===== src/rtl/noc_pkg.sv =====
// Shared types for the master-0 AXI write packetizer: flit layout and FSM states.
package noc_pkg;

  localparam int unsigned FLIT_W = 38;
  localparam int unsigned ID_W   = 4;
  localparam int unsigned RESP_W = 2;

  // Flit type field, flit_data[37:36]
  typedef enum logic [1:0] {
    FT_HEAD = 2'b00,
    FT_BODY = 2'b01,
    FT_TAIL = 2'b10
  } flit_type_e;

  // Head flit payload, flit_data[35:0]
  typedef struct packed {
    logic [3:0]  dest;
    logic [3:0]  src;
    logic [3:0]  id;
    logic [3:0]  len;
    logic [2:0]  size;
    logic [1:0]  burst;
    logic [14:0] rsvd;
  } head_payload_t;

  // Data flit payload, flit_data[35:0]
  typedef struct packed {
    logic [3:0]  strb;
    logic [31:0] data;
  } data_payload_t;

  // Packetizer sequencing
  typedef enum logic [1:0] {
    ST_IDLE = 2'b00,
    ST_HEAD = 2'b01,
    ST_ADDR = 2'b10,
    ST_DATA = 2'b11
  } state_e;

endpackage


===== src/rtl/noc_bresp_reg.sv =====
// One-entry B response register between the NoC response channel and AXI B.
module noc_bresp_reg
  import noc_pkg::*;
(
  input  logic              clk,
  input  logic              rst_n,
  input  logic              i_en,
  input  logic [ID_W-1:0]   i_rsp_id,
  input  logic [RESP_W-1:0] i_rsp_resp,
  input  logic              i_rsp_valid,
  output logic              o_rsp_ready,
  output logic [ID_W-1:0]   o_bid,
  output logic [RESP_W-1:0] o_bresp,
  output logic              o_bvalid,
  input  logic              i_bready
);

  logic              r_bvalid;
  logic [ID_W-1:0]   r_bid;
  logic [RESP_W-1:0] r_bresp;
  logic              w_rsp_hs;

  // Accept a response when empty or when the held one leaves this cycle
  assign o_rsp_ready = i_en && (!r_bvalid || i_bready);
  assign w_rsp_hs    = i_rsp_valid && o_rsp_ready;

  assign o_bvalid = r_bvalid;
  assign o_bid    = r_bid;
  assign o_bresp  = r_bresp;

  // Load on response handshake, drain on BREADY, hold otherwise
  always_ff @(posedge clk or negedge rst_n) begin
    if (!rst_n) begin
      r_bvalid <= 1'b0;
      r_bid    <= '0;
      r_bresp  <= '0;
    end else if (w_rsp_hs) begin
      r_bvalid <= 1'b1;
      r_bid    <= i_rsp_id;
      r_bresp  <= i_rsp_resp;
    end else if (i_bready) begin
      r_bvalid <= 1'b0;
    end
  end

endmodule


===== src/rtl/m0_axi_wr_packetizer.sv =====
// Serialises master-0 AXI4 write bursts into NoC packets (head, address, data
// flits) and returns NoC write responses on the B channel.
module m0_axi_wr_packetizer
  import noc_pkg::*;
#(
  parameter logic [3:0]  SRC_ID    = 4'd0,
  parameter int unsigned MAX_OUTST = 4,
  parameter int unsigned DEST_LSB  = 28
) (
  input  logic              ACLK,
  input  logic              ARESETn,
  input  logic [3:0]        M0_AWID,
  input  logic [31:0]       M0_AWADDR,
  input  logic [3:0]        M0_AWLEN,
  input  logic [2:0]        M0_AWSIZE,
  input  logic [1:0]        M0_AWBURST,
  input  logic              M0_AWVALID,
  output logic              M0_AWREADY,
  input  logic [31:0]       M0_WDATA,
  input  logic [3:0]        M0_WSTRB,
  input  logic              M0_WLAST,
  input  logic              M0_WVALID,
  output logic              M0_WREADY,
  output logic [3:0]        M0_BID,
  output logic [1:0]        M0_BRESP,
  output logic              M0_BVALID,
  input  logic              M0_BREADY,
  output logic [FLIT_W-1:0] flit_data,
  output logic              flit_valid,
  input  logic              flit_ready,
  input  logic [3:0]        rsp_id,
  input  logic [1:0]        rsp_resp,
  input  logic              rsp_valid,
  output logic              rsp_ready,
  output logic              wlast_err,
  output logic [3:0]        outst_cnt
);

  localparam logic [3:0] MAX_CNT = 4'(MAX_OUTST);

  state_e        r_state;
  logic          r_run;
  logic [3:0]    r_id;
  logic [31:0]   r_addr;
  logic [3:0]    r_len;
  logic [2:0]    r_size;
  logic [1:0]    r_burst;
  logic [3:0]    r_beat;
  logic [3:0]    r_cnt;
  logic          r_wlast_err;

  logic          w_aw_hs;
  logic          w_w_hs;
  logic          w_b_hs;
  logic          w_last_beat;
  flit_type_e    w_dtype;
  head_payload_t w_head;
  data_payload_t w_dpay;

  assign w_aw_hs     = M0_AWVALID && M0_AWREADY;
  assign w_w_hs      = M0_WVALID && M0_WREADY;
  assign w_b_hs      = M0_BVALID && M0_BREADY;
  assign w_last_beat = (r_beat == r_len);
  assign w_dtype     = w_last_beat ? FT_TAIL : FT_BODY;
  assign outst_cnt   = r_cnt;
  assign wlast_err   = r_wlast_err;

  // Head and data payloads from latched AW fields and the live W beat
  always_comb begin
    w_head       = '0;
    w_head.dest  = r_addr[DEST_LSB +: 4];
    w_head.src   = SRC_ID;
    w_head.id    = r_id;
    w_head.len   = r_len;
    w_head.size  = r_size;
    w_head.burst = r_burst;
    w_dpay       = '0;
    w_dpay.strb  = M0_WSTRB;
    w_dpay.data  = M0_WDATA;
  end

  // Handshake signals and flit mux; W passes straight through in DATA
  always_comb begin
    M0_AWREADY = 1'b0;
    M0_WREADY  = 1'b0;
    flit_valid = 1'b0;
    flit_data  = '0;
    case (r_state)
      ST_IDLE: M0_AWREADY = r_run && (r_cnt < MAX_CNT);
      ST_HEAD: begin
        flit_valid = 1'b1;
        flit_data  = {FT_HEAD, w_head};
      end
      ST_ADDR: begin
        flit_valid = 1'b1;
        flit_data  = {FT_BODY, 4'h0, r_addr};
      end
      ST_DATA: begin
        flit_valid = M0_WVALID;
        M0_WREADY  = flit_ready;
        flit_data  = {w_dtype, w_dpay};
      end
      default: ;
    endcase
  end

  // Ready qualifier: keeps AWREADY and rsp_ready low while in reset
  always_ff @(posedge ACLK or negedge ARESETn) begin
    if (!ARESETn) r_run <= 1'b0;
    else          r_run <= 1'b1;
  end

  // Packet sequencer and AW field latch
  always_ff @(posedge ACLK or negedge ARESETn) begin
    if (!ARESETn) begin
      r_state <= ST_IDLE;
      r_id    <= '0;
      r_addr  <= '0;
      r_len   <= '0;
      r_size  <= '0;
      r_burst <= '0;
      r_beat  <= '0;
    end else begin
      case (r_state)
        ST_IDLE: begin
          if (w_aw_hs) begin
            r_id    <= M0_AWID;
            r_addr  <= M0_AWADDR;
            r_len   <= M0_AWLEN;
            r_size  <= M0_AWSIZE;
            r_burst <= M0_AWBURST;
            r_beat  <= '0;
            r_state <= ST_HEAD;
          end
        end
        ST_HEAD: if (flit_ready) r_state <= ST_ADDR;
        ST_ADDR: if (flit_ready) r_state <= ST_DATA;
        ST_DATA: begin
          if (w_w_hs) begin
            r_beat <= r_beat + 4'd1;
            if (w_last_beat) r_state <= ST_IDLE;
          end
        end
        default: r_state <= ST_IDLE;
      endcase
    end
  end

  // Outstanding-write counter; a stray B at zero is ignored
  always_ff @(posedge ACLK or negedge ARESETn) begin
    if (!ARESETn) begin
      r_cnt <= '0;
    end else begin
      case ({w_aw_hs, w_b_hs})
        2'b10:   r_cnt <= r_cnt + 4'd1;
        2'b01:   if (r_cnt != 4'd0) r_cnt <= r_cnt - 4'd1;
        2'b11:   if (r_cnt == 4'd0) r_cnt <= 4'd1;
        default: ;
      endcase
    end
  end

  // Sticky protocol error: WLAST misplaced, or B with nothing outstanding
  always_ff @(posedge ACLK or negedge ARESETn) begin
    if (!ARESETn) begin
      r_wlast_err <= 1'b0;
    end else begin
      if (w_w_hs && (M0_WLAST != w_last_beat)) r_wlast_err <= 1'b1;
      if (w_b_hs && (r_cnt == 4'd0))           r_wlast_err <= 1'b1;
    end
  end

  // B channel register
  noc_bresp_reg u_bresp (
    .clk         (ACLK),
    .rst_n       (ARESETn),
    .i_en        (r_run),
    .i_rsp_id    (rsp_id),
    .i_rsp_resp  (rsp_resp),
    .i_rsp_valid (rsp_valid),
    .o_rsp_ready (rsp_ready),
    .o_bid       (M0_BID),
    .o_bresp     (M0_BRESP),
    .o_bvalid    (M0_BVALID),
    .i_bready    (M0_BREADY)
  );

endmodule


===== config.mk =====
export PLATFORM = ihp-sg13g2
export DESIGN_NAME = m0_axi_wr_packetizer
export DESIGN_NICKNAME = d
export VERILOG_FILES = /design/src/rtl/noc_pkg.sv /design/src/rtl/noc_bresp_reg.sv /design/src/rtl/m0_axi_wr_packetizer.sv
export SDC_FILE = /design/constraint.sdc
export NUM_CORES = 1
export LEC_CHECK = 0
export ABC_CLOCK_PERIOD_IN_PS = 1450
export BUFFER_PORTS_ARGS = -buffer_cell sg13g2_buf_2
export CAP_MARGIN = 20
export CORE_ASPECT_RATIO = 0.75
export CORE_MARGIN = 30
export CORE_UTILIZATION = 40
export DETAILED_ROUTE_END_ITERATION = 8
export PLACE_DENSITY = 0.77
export SYNTH_ARGS = -nofsm -noshare
export SYNTH_HDL_FRONTEND = slang
export SYNTH_SLANG_ARGS = --single-unit

===== constraint.sdc =====
create_clock -name ACLK -period 1.45 [get_ports ACLK]
set_clock_uncertainty 0.05 [all_clocks]
set_input_delay 0.2175 -clock ACLK [delete_from_list [all_inputs] [get_ports ACLK]]
set_output_delay 0.2175 -clock ACLK [all_outputs]
set_load 0.1 [all_outputs]

==> results.py, run 1 <==
metrics = {
    "status": {
        "outcome": "finished, violations left",
        "violations": "fanout limit",
    },
    "critical_path": {
        "rr_endpoint": "r_size[0]",
        "crit_path_max_incr_delay_ns": 0.20,
        "timing.critical_path.required_ns": 1.18,
        "critical_path.cell_chain": "buf_8, buf_4, buf_2, nand2_1, a21oi_2, buf_16",
        "r2r_setup_slack_ns": 0.19,
        "arrival_ns": 1.13,
        "worst_path_max_delay_cell": "sg13g2_dfrbpq_2",
        "r2r.worst_path.cells": 6,
        "reg2reg_start": "r_state[0]",
        "worst_setup_path_start_kind": "flip-flop",
        "path_class": "flip-flop to output pin",
        "endpoint_kind": "output pin",
        "timing.critical_path.max_delay_family": "buffers and inverters",
        "start_point_of_the_critical_path": "r_state[0]",
        "critical_path.max_fanout": 8,
        "worst-path-buf-inv": 4,
        "critical_path.endpoint": "flit_data[11]",
        "critical_path_depth_in_cells": 6,
    },
    "cells_and_area": {
        "mostFrequentLayoutCell": "sg13g2_buf_2",
        "nets": 606,
        "most_used_cells_in_the_layout_excluding_fill_and_tap_cells": "sg13g2_buf_2, sg13g2_mux2_1, sg13g2_dfrbpq_1",
        "layout.core_utilization_pct": 66.2,
        "antenna_cells_inserted": 0,
        "synthToLayoutAreaGrowth_pct": 63.6,
        "final_layout_size_suffix_gt1_share_pct": 46.2,
        "final_cell_area_sq_um": 9920,
    },
    "grt": {
        "grt_antenna_before_repair": 0,
        "global_route_wire_length_before_repair_um": 24900,
        "grt_max_degree": 17,
        "number_of_global_route_vias_before_repair": 3134,
        "globalRoute.totalOverflow": 0,
        "globalRouteTotalUtil_pct": 6.79,
    },
    "placement": {
        "detailed_place_hpwl_um": 14600,
        "finalWeightedCongestion": 0.616,
        "post_dp_cell_area_sq_um": 8860,
        "buffer_ports.inserted": 148,
        "placement.setup.worst_slack_ns": 0.0707,
    },
    "sta": {
        "finalMaxSlewViolations": 0,
        "slew-limit-headroom_pct": 89.8,
        "timing.final.setup_violations": 0,
        "max_fanout_violation_count": 1,
        "final_critical_path_setup_slack_ns": 0.0508,
        "final.min_clock_period_ns": 1.40,
        "fmax_ghz": 0.715,
        "max_slew.worst_pin.slew_ns": 0.256,
        "final_worst_path_period_share_pct": 96.5,
        "grt_setup_unrepaired": "yes",
        "hold_slack_ns": 0.0678,
        "hold_violations": 0,
    },
    "power": {
        "intPower_mw": 8.25,
        "combinationalPowerShare_pct": 53.3,
        "p_sw_share_pct": 36.3,
        "share_seq_of_total_power_pct": 29.3,
        "vdd_drop_max_mv": 12.6,
        "clock_power_share_pct": 17.4,
        "net_sw_power_mw": 4.71,
        "powerDensity_nw_per_um2": 1310,
        "leakagePower_nw": 448,
        "fin_total_pwr_mw": 13.0,
    },
    "floorplanning": {
        "floorplan.die.width_um": 202,
        "design.core.area_sq_um": 15000,
        "chipHeight_um": 167,
        "core.rowCount": 28,
        "tapCellCount": 0,
        "fp.dieArea_sq_um": 33700,
        "initial_util_pct": 40.4,
        "io_pins": 149,
    },
    "detailed_routing": {
        "metal3RoutedLength_um": 8550,
        "postRouteWirelength_um": 17300,
        "routed-via-count": 2879,
        "metal4_length_um": 113,
        "wirelength_metal2_um": 8620,
        "route.detailed.drc": 0,
        "drt_pass1_iterations": 4,
        "avgViaCountPerCell": 5.66,
        "drt_iter0_drc": 115,
        "top_layer": "Metal4",
        "routedWlPerCell_um": 33.9,
        "drtAntennaViolNets": 0,
    },
    "yosys": {
        "syn_area_per_cell_sq_um": 19.6,
        "syn_nets": 404,
        "synth_seq_area_share_pct": 51.7,
        "netlist_instances": 309,
        "synth-seq-cells": 64,
        "yosys_warnings": 1,
        "post_synthesis_instance_area_sq_um": 6060,
        "synth.distinct_cells": 23,
    },
    "run": {
        "max_cap_violations": 0,
    },
    "clock_tree": {
        "htreeDepth": 4,
        "cts.sinks": 64,
        "clkLatencyLatePin_ns": 0.29,
        "ctsLongestPathBuffers": 2,
        "worst_setup_hold_path_clk_slew_ns": 0.03,
        "clock_tree_from_tritoncts": "done",
        "cts_made_buffers": 17,
        "cts_hold_repair.buffers": 0,
        "clock-root-buffer": "sg13g2_buf_8",
    },
    "hold_path": {
        "holdCritPathClass": "input port to flip-flop",
        "number_of_stages_on_the_worst_hold_path": 2,
    },
}
-- how the worst min path moves through the flow --
| stage | from | to | slack, ns |
|---|---|---|---|
| 4_1_cts | rsp_id[0] | u_bresp.o_bid[0] | 0.05 |
| 5_1_grt | rsp_id[0] | u_bresp.o_bid[0] | 0.04 |
| 3_5_place_dp | u_bresp.o_bvalid | u_bresp.o_bvalid | 0.26 |
| 2_1_floorplan | r_addr[15] | r_addr[15] | 0.25 |
| 6_report | M0_AWADDR[8] | r_addr[8] | 0.07 |
| 3_3_place_gp | wlast_err | wlast_err | 0.25 |
-- Yosys cell counts --
cell type	number	area share [%]
sg13g2_o21ai_1	8	1.2
sg13g2_xor2_1	5	1.2
sg13g2_a21oi_1	27	4.0
sg13g2_nand2_1	55	6.6
sg13g2_and2_1	5	0.75
sg13g2_buf_16	5	3.7
sg13g2_inv_1	17	1.5
sg13g2_xnor2_1	4	0.96
sg13g2_nand3b_1	2	0.42
sg13g2_and4_1	1	0.24
sg13g2_nand4_1	5	0.90
sg13g2_dfrbpq_1	64	52
sg13g2_nand3_1	4	0.60
sg13g2_buf_8	2	0.78
sg13g2_a22oi_1	14	2.5
sg13g2_tiehi	1	0.12
sg13g2_buf_1	11	1.3
sg13g2_or2_1	2	0.30
sg13g2_and3_1	1	0.21
sg13g2_nand2b_1	2	0.30
sg13g2_nor4_2	1	0.36
sg13g2_mux2_1	64	19
sg13g2_nor2_1	9	1.1
-- flip-flops by register name (all words and copies together) (netlist names) --
register / cells
r_id: 4
wlast_err: 1
r_len: 4
u_bresp.o_bid: 4
r_addr: 32
r_beat: 4
outst_cnt: 4
u_bresp.o_bresp: 2
r_size: 3
r_run: 1
r_burst: 2
u_bresp.o_bvalid: 1
r_state: 2
-- per-layer routing --
metal   global-route usage, %  vias up
Metal3                   12.1       31
Metal1                      -     1516
Metal5                      0        -
Metal2                   15.3     1332
Metal4                  0.129        0
-- power by group through the flow --
stage               logic (mW)  registers [mW]  clock network [mW]
finish                    6.91            3.80                2.26
global route              7.15            3.86                2.35
CTS                       6.80            3.80                2.29
detailed placement        6.60            3.80                   0
global placement          6.53            3.77                   0
floorplan                 3.35            3.97                   0
-- metrics by stage --
stage / TNS, ns / std cells
final: 0 / 509
after global routing: -0.0138 / 509
after CTS: 0 / 502
after detailed placement: 0 / 483
after global placement: 0 / 483
after floorplan: 0 / 309
-- repair_timing --
action,in CTS,in global routing
cloned,0,0
pin swaps,6,4
endpoints found under the setup margin,37,33
setup buffers,2,7
gates resized for setup,31,19
-- cells by family (layout without fill, tap and decap cells) --
group,count (synthesis),after routing,synth area share [%]
buffers and inverters,35,235,7.36
other,1,1,0.120
AOI/OAI and AO/OA,49,49,7.74
xor gates and xnor gates,9,9,2.16
and+or+nand+nor,87,87,11.7
muxes,64,64,19.2
DFF,64,64,51.7
-- layout make-up --
class,count,area (sq um)
clock buffer,17,749
fill,639,5070
inverter,17,112
multi-input combinational,209,2620
sequential,64,3150
tie,1,7.26
timing repair buffer,201,3280
Power figures use the tool's default switching activity.
==> run 2, diff against run 1 <==
--- a/config.mk
+++ b/config.mk
@@ -9,7 +9,7 @@
 export BUFFER_PORTS_ARGS = -buffer_cell sg13g2_buf_2
 export CAP_MARGIN = 20
 export CORE_ASPECT_RATIO = 0.75
-export CORE_MARGIN = 30
+export CORE_MARGIN = 35
 export CORE_UTILIZATION = 40
 export DETAILED_ROUTE_END_ITERATION = 8
 export PLACE_DENSITY = 0.77
==> results.py, run 2 (synthesis results as in run 1) <==
metrics = {
    "status": {
        "outcome": "finished, violations left",
        "violations": "fanout limit",
    },
    "floorplanning": {
        "io_pins": 149,
        "design.core.area_sq_um": 14500,
        "initial_util_pct": 41.8,
        "tapCellCount": 0,
        "fp.dieArea_sq_um": 37500,
        "floorplan.die.width_um": 212,
        "core.rowCount": 27,
        "chipHeight_um": 177,
    },
    "sta": {
        "timing.final.setup_violations": 0,
        "grt_setup_unrepaired": "yes",
        "finalMaxSlewViolations": 0,
        "final.min_clock_period_ns": 1.42,
        "hold_slack_ns": 0.0624,
        "final_critical_path_setup_slack_ns": 0.0334,
        "fin_tns_setup_ns": 0,
        "fmax_ghz": 0.706,
        "max_slew.worst_pin.slew_ns": 0.234,
        "final_worst_path_period_share_pct": 97.7,
        "slew-limit-headroom_pct": 90.7,
        "max_fanout_violation_count": 1,
        "hold_violations": 0,
    },
    "critical_path": {
        "r2r.worst_path.cells": 6,
        "worst_setup_path_start_kind": "flip-flop",
        "reg2reg_start": "r_state[0]",
        "critical_path.endpoint": "flit_data[37]",
        "timing.critical_path.required_ns": 1.18,
        "arrival_ns": 1.15,
        "endpoint_kind": "output pin",
        "r2r_setup_slack_ns": 0.17,
        "critical_path.max_fanout": 3,
        "path_class": "flip-flop to output pin",
        "start_point_of_the_critical_path": "r_len[3]",
        "rr_endpoint": "r_addr[14]",
    },
    "power": {
        "powerDensity_nw_per_um2": 1300,
        "fin_total_pwr_mw": 13.0,
        "vdd_drop_max_mv": 12.9,
        "leakagePower_nw": 413,
    },
    "cells_and_area": {
        "stdcell_count": 514,
        "layout.core_utilization_pct": 68.7,
        "synthToLayoutAreaGrowth_pct": 64.3,
        "antenna_cells_inserted": 0,
        "mostFrequentLayoutCell": "sg13g2_buf_2",
        "most_used_cells_in_the_layout_excluding_fill_and_tap_cells": "sg13g2_buf_2, sg13g2_mux2_1, sg13g2_dfrbpq_1",
        "largest-register": "r_addr",
        "final_cell_area_sq_um": 9960,
        "nets": 611,
        "largest_register_ff_count": 32,
        "final_layout_size_suffix_gt1_share_pct": 44.2,
    },
    "placement": {
        "post_dp_cell_area_sq_um": 9010,
        "buffer_ports.inserted": 148,
        "placed_cells_incl_taps": 489,
        "detailed_place_hpwl_um": 15600,
        "finalWeightedCongestion": 0.591,
        "placement.setup.worst_slack_ns": 0.161,
    },
    "grt": {
        "globalRouteTotalUtil_pct": 6.45,
        "grt_antenna_before_repair": 0,
        "grt_max_degree": 17,
        "number_of_global_route_vias_before_repair": 3265,
        "global_route_wire_length_before_repair_um": 25800,
        "globalRoute.totalOverflow": 0,
    },
    "clock_tree": {
        "cts_hold_repair.buffers": 0,
        "clock_tree_from_tritoncts": "done",
        "clkLatencyLatePin_ns": 0.29,
        "clock-root-buffer": "sg13g2_buf_8",
        "worst_setup_hold_path_clk_slew_ns": 0.03,
        "cts_made_buffers": 17,
        "ctsLongestPathBuffers": 2,
        "cts.sinks": 64,
        "htreeDepth": 4,
    },
    "detailed_routing": {
        "drt_pass1_iterations": 4,
        "avgViaCountPerCell": 5.73,
        "postRouteWirelength_um": 18500,
        "routed-via-count": 2943,
        "drt_iter0_drc": 103,
        "route.detailed.drc": 0,
        "routedWlPerCell_um": 35.9,
        "drtAntennaViolNets": 0,
    },
    "hold_path": {
        "holdCritPathClass": "input port to flip-flop",
    },
    "run": {
        "max_cap_violations": 0,
    },
}
[run 2: worst min path at each step]
stage	slack, ns	depth (start not counted)	start	end
after floorplan	0.25	1	r_addr[15]	r_addr[15]
after global placement	0.25	2	wlast_err	wlast_err
after detailed placement	0.26	1	u_bresp.o_bid[2]	u_bresp.o_bid[2]
after CTS	0.05	2	M0_AWADDR[15]	r_addr[15]
after global routing	0.04	2	M0_AWADDR[30]	r_addr[30]
final	0.06	2	M0_AWADDR[30]	r_addr[30]
[run 2: cell type report]
cell class	count	area, sq um
fillers	621	4540
repair buffers	206	3360
flip-flops and latches	64	3150
multi-input cells	209	2580
clock buffers	17	749
inverters	17	112
tie cells	1	7.26
[run 2: repair_timing]
item | CTS | global route
endpoints found under the setup margin | 35 | 34
setup buffers | 1 | 7
hold endpoints to repair | 0 | 0
pin swaps | 2 | 6
resized for setup | 22 | 18
[run 2: per-layer routing]
metal / track usage [%] / wire, um / up-vias
Metal1: - / - / 1522
Metal2: 14.0 / 9010 / 1367
Metal3: 12.0 / 9220 / 54
Metal4: 0 / 238 / 0
Metal5: 0 / 0 / -
[run 2: power by group]
group / total, mW / switching (mW) / internal (mW)
registers: 3.81 / 0.366 / 3.44
logic: 6.94 / 3.76 / 3.18
clock network: 2.25 / 0.602 / 1.65
[run 2: worst max-delay path: stages, from the launching register on]
cell and delay, ns:
sg13g2_dfrbpq_1 0.21, sg13g2_xnor2_1 0.11, sg13g2_nand4_1 0.13, sg13g2_buf_2 0.11
sg13g2_buf_2 0.08, sg13g2_nor2_2 0.10, sg13g2_buf_16 0.12
==> run 3, diff against run 2 <==
--- a/config.mk
+++ b/config.mk
@@ -8,11 +8,13 @@
 export ABC_CLOCK_PERIOD_IN_PS = 1450
 export BUFFER_PORTS_ARGS = -buffer_cell sg13g2_buf_2
 export CAP_MARGIN = 20
+export CELL_PAD_IN_SITES_DETAIL_PLACEMENT = 0
+export CELL_PAD_IN_SITES_GLOBAL_PLACEMENT = 2
 export CORE_ASPECT_RATIO = 0.75
 export CORE_MARGIN = 35
-export CORE_UTILIZATION = 40
+export CORE_UTILIZATION = 32
 export DETAILED_ROUTE_END_ITERATION = 8
-export PLACE_DENSITY = 0.77
+export PLACE_DENSITY = 0.9
 export SYNTH_ARGS = -nofsm -noshare
 export SYNTH_HDL_FRONTEND = slang
 export SYNTH_SLANG_ARGS = --single-unit
==> results.py, run 3 (synthesis results as in run 1) <==
metrics = {
    "status": {
        "outcome": "finished, violations left",
        "violations": "fanout limit",
    },
    "detailed_routing": {
        "drtAntennaViolNets": 0,
        "drt_iter0_drc": 76,
        "drt_pass1_iterations": 4,
        "route.detailed.drc": 0,
        "routed-via-count": 2898,
        "postRouteWirelength_um": 18600,
        "avgViaCountPerCell": 5.59,
        "routedWlPerCell_um": 36.0,
    },
    "grt": {
        "global_route_wire_length_before_repair_um": 26300,
        "number_of_global_route_vias_before_repair": 3241,
        "grt_max_degree": 17,
        "globalRouteTotalUtil_pct": 5.65,
        "globalRoute.totalOverflow": 0,
        "grt_antenna_before_repair": 0,
    },
    "floorplanning": {
        "floorplan.die.width_um": 229,
        "core.rowCount": 30,
        "io_pins": 149,
        "initial_util_pct": 33.6,
        "chipHeight_um": 189,
        "fp.dieArea_sq_um": 43300,
        "tapCellCount": 0,
        "design.core.area_sq_um": 18000,
    },
    "critical_path": {
        "timing.critical_path.required_ns": 1.18,
        "timing.critical_path.max_delay_family": "buffers and inverters",
        "reg2reg_start": "r_state[1]",
        "critical_path.max_fanout": 4,
        "arrival_ns": 1.14,
        "critical_path.endpoint": "flit_data[36]",
        "worst-path-buf-inv": 3,
        "r2r_setup_slack_ns": 0.14,
        "start_point_of_the_critical_path": "r_beat[1]",
        "critical_path_depth_in_cells": 6,
        "rr_endpoint": "r_size[2]",
        "endpoint_kind": "output pin",
        "crit_path_max_incr_delay_ns": 0.22,
        "path_class": "flip-flop to output pin",
        "worst_setup_path_start_kind": "flip-flop",
        "critical_path.cell_chain": "xnor2_1, nand4_1, buf_1, o21ai_1, inv_1, buf_8",
        "r2r.worst_path.cells": 6,
        "worst_path_max_delay_cell": "sg13g2_dfrbpq_2",
    },
    "cells_and_area": {
        "layout.core_utilization_pct": 55.5,
        "most_used_cells_in_the_layout_excluding_fill_and_tap_cells": "sg13g2_buf_2, sg13g2_mux2_1, sg13g2_nand2_1, sg13g2_buf_16, sg13g2_dfrbpq_1",
        "mostFrequentLayoutCell": "sg13g2_buf_2",
        "stdcell_count": 518,
        "final_layout_size_suffix_gt1_share_pct": 46.1,
        "nets": 615,
        "synthToLayoutAreaGrowth_pct": 65.0,
        "largest_register_ff_count": 32,
        "largest-register": "r_addr",
        "antenna_cells_inserted": 0,
        "fillCellCount": 932,
    },
    "sta": {
        "hold_violations": 0,
        "slew-limit-headroom_pct": 90.3,
        "finalMaxSlewViolations": 0,
        "final.min_clock_period_ns": 1.41,
        "max_fanout_violation_count": 1,
        "final_worst_path_period_share_pct": 97.0,
        "fmax_ghz": 0.711,
        "grt_setup_unrepaired": "yes",
        "timing.final.setup_violations": 0,
        "max_slew.worst_pin.slew_ns": 0.243,
    },
    "clock_tree": {
        "worst_setup_hold_path_clk_slew_ns": 0.03,
        "clock_tree_from_tritoncts": "done",
        "htreeDepth": 4,
        "clkLatencyLatePin_ns": 0.29,
        "cts_made_buffers": 17,
        "cts_hold_repair.buffers": 0,
        "cts.sinks": 64,
        "ctsLongestPathBuffers": 2,
        "clock-root-buffer": "sg13g2_buf_8",
    },
    "hold_path": {
        "holdCritPathClass": "input port to flip-flop",
    },
    "power": {
        "leakagePower_nw": 620,
        "vdd_drop_max_mv": 10.9,
        "powerDensity_nw_per_um2": 1300,
    },
    "placement": {
        "detailed_place_hpwl_um": 15800,
        "finalWeightedCongestion": 0.587,
        "buffer_ports.inserted": 148,
        "placed_cells_incl_taps": 486,
    },
    "run": {
        "max_cap_violations": 0,
    },
}
run 3: cell count changes in the layout (fill, tap and decap cells not counted), moves of 3 or more:
cell | before | now
sg13g2_a21oi_1 | 8 | 3
sg13g2_dfrbpq_1 | 58 | 55
sg13g2_a21oi_2 | 19 | 24
sg13g2_buf_1 | 35 | 39
sg13g2_dfrbpq_2 | 6 | 9
run 3: per-stage QoR:
stage	setup TNS (ns)	area, sq um	worst slack (ns)	power [mW]	hold slack (ns)
after floorplan	0	6170	0.00509	7.32	0.249
after global placement	0	8920	0.144	10.4	0.249
after CTS	-0.00439	9750	-0.00248	12.9	0.0456
after global routing	-0.0548	10000	-0.0446	13.5	0.0508
after detailed placement	0	8920	0.0985	10.5	0.253
final	0	10000	0.0433	13.0	0.0682
run 3: layout make-up:
| type | count | area, sq um | area share [%] |
|---|---|---|---|
| clock buffers | 17 | 749 | 7.49 |
| inverters | 17 | 116 | 1.16 |
| multi-input cells | 209 | 2620 | 26.2 |
| flip-flops and latches | 64 | 3150 | 31.5 |
| tie cells | 1 | 7.26 | 0.0725 |
| repair buffers | 210 | 3360 | 33.6 |
run 3: what timing repair did:
item                       4_1_cts  5_1_grt
cloned                           0        0
setup buffers                    1       14
pin swaps                        1       11
setup endpoints to repair       39       38
gates resized for setup         25       32
run 3: power by group:
group | switching [mW] | internal [mW]
combinational | 3.78 | 3.19
clock | 0.613 | 1.65
sequential | 0.356 | 3.45
run 3: how the worst min path moves through the flow:
stage	from	endpoint	cells after the start
after floorplan	r_addr[15]	r_addr[15]	1
after global placement	u_bresp.o_bvalid	u_bresp.o_bvalid	2
after detailed placement	u_bresp.o_bvalid	u_bresp.o_bvalid	2
after CTS	M0_AWBURST[0]	r_burst[0]	2
after global routing	M0_AWADDR[25]	r_addr[25]	2
final	M0_AWADDR[1]	r_addr[1]	2
run 3: per-layer routing:
layer   share of wire [%]  wire length, um  GRT usage [%]
Metal5                  0                0              0
Metal4                1.2              227          0.147
Metal3                 50             9350           10.4
Metal2                 49             9070           12.2
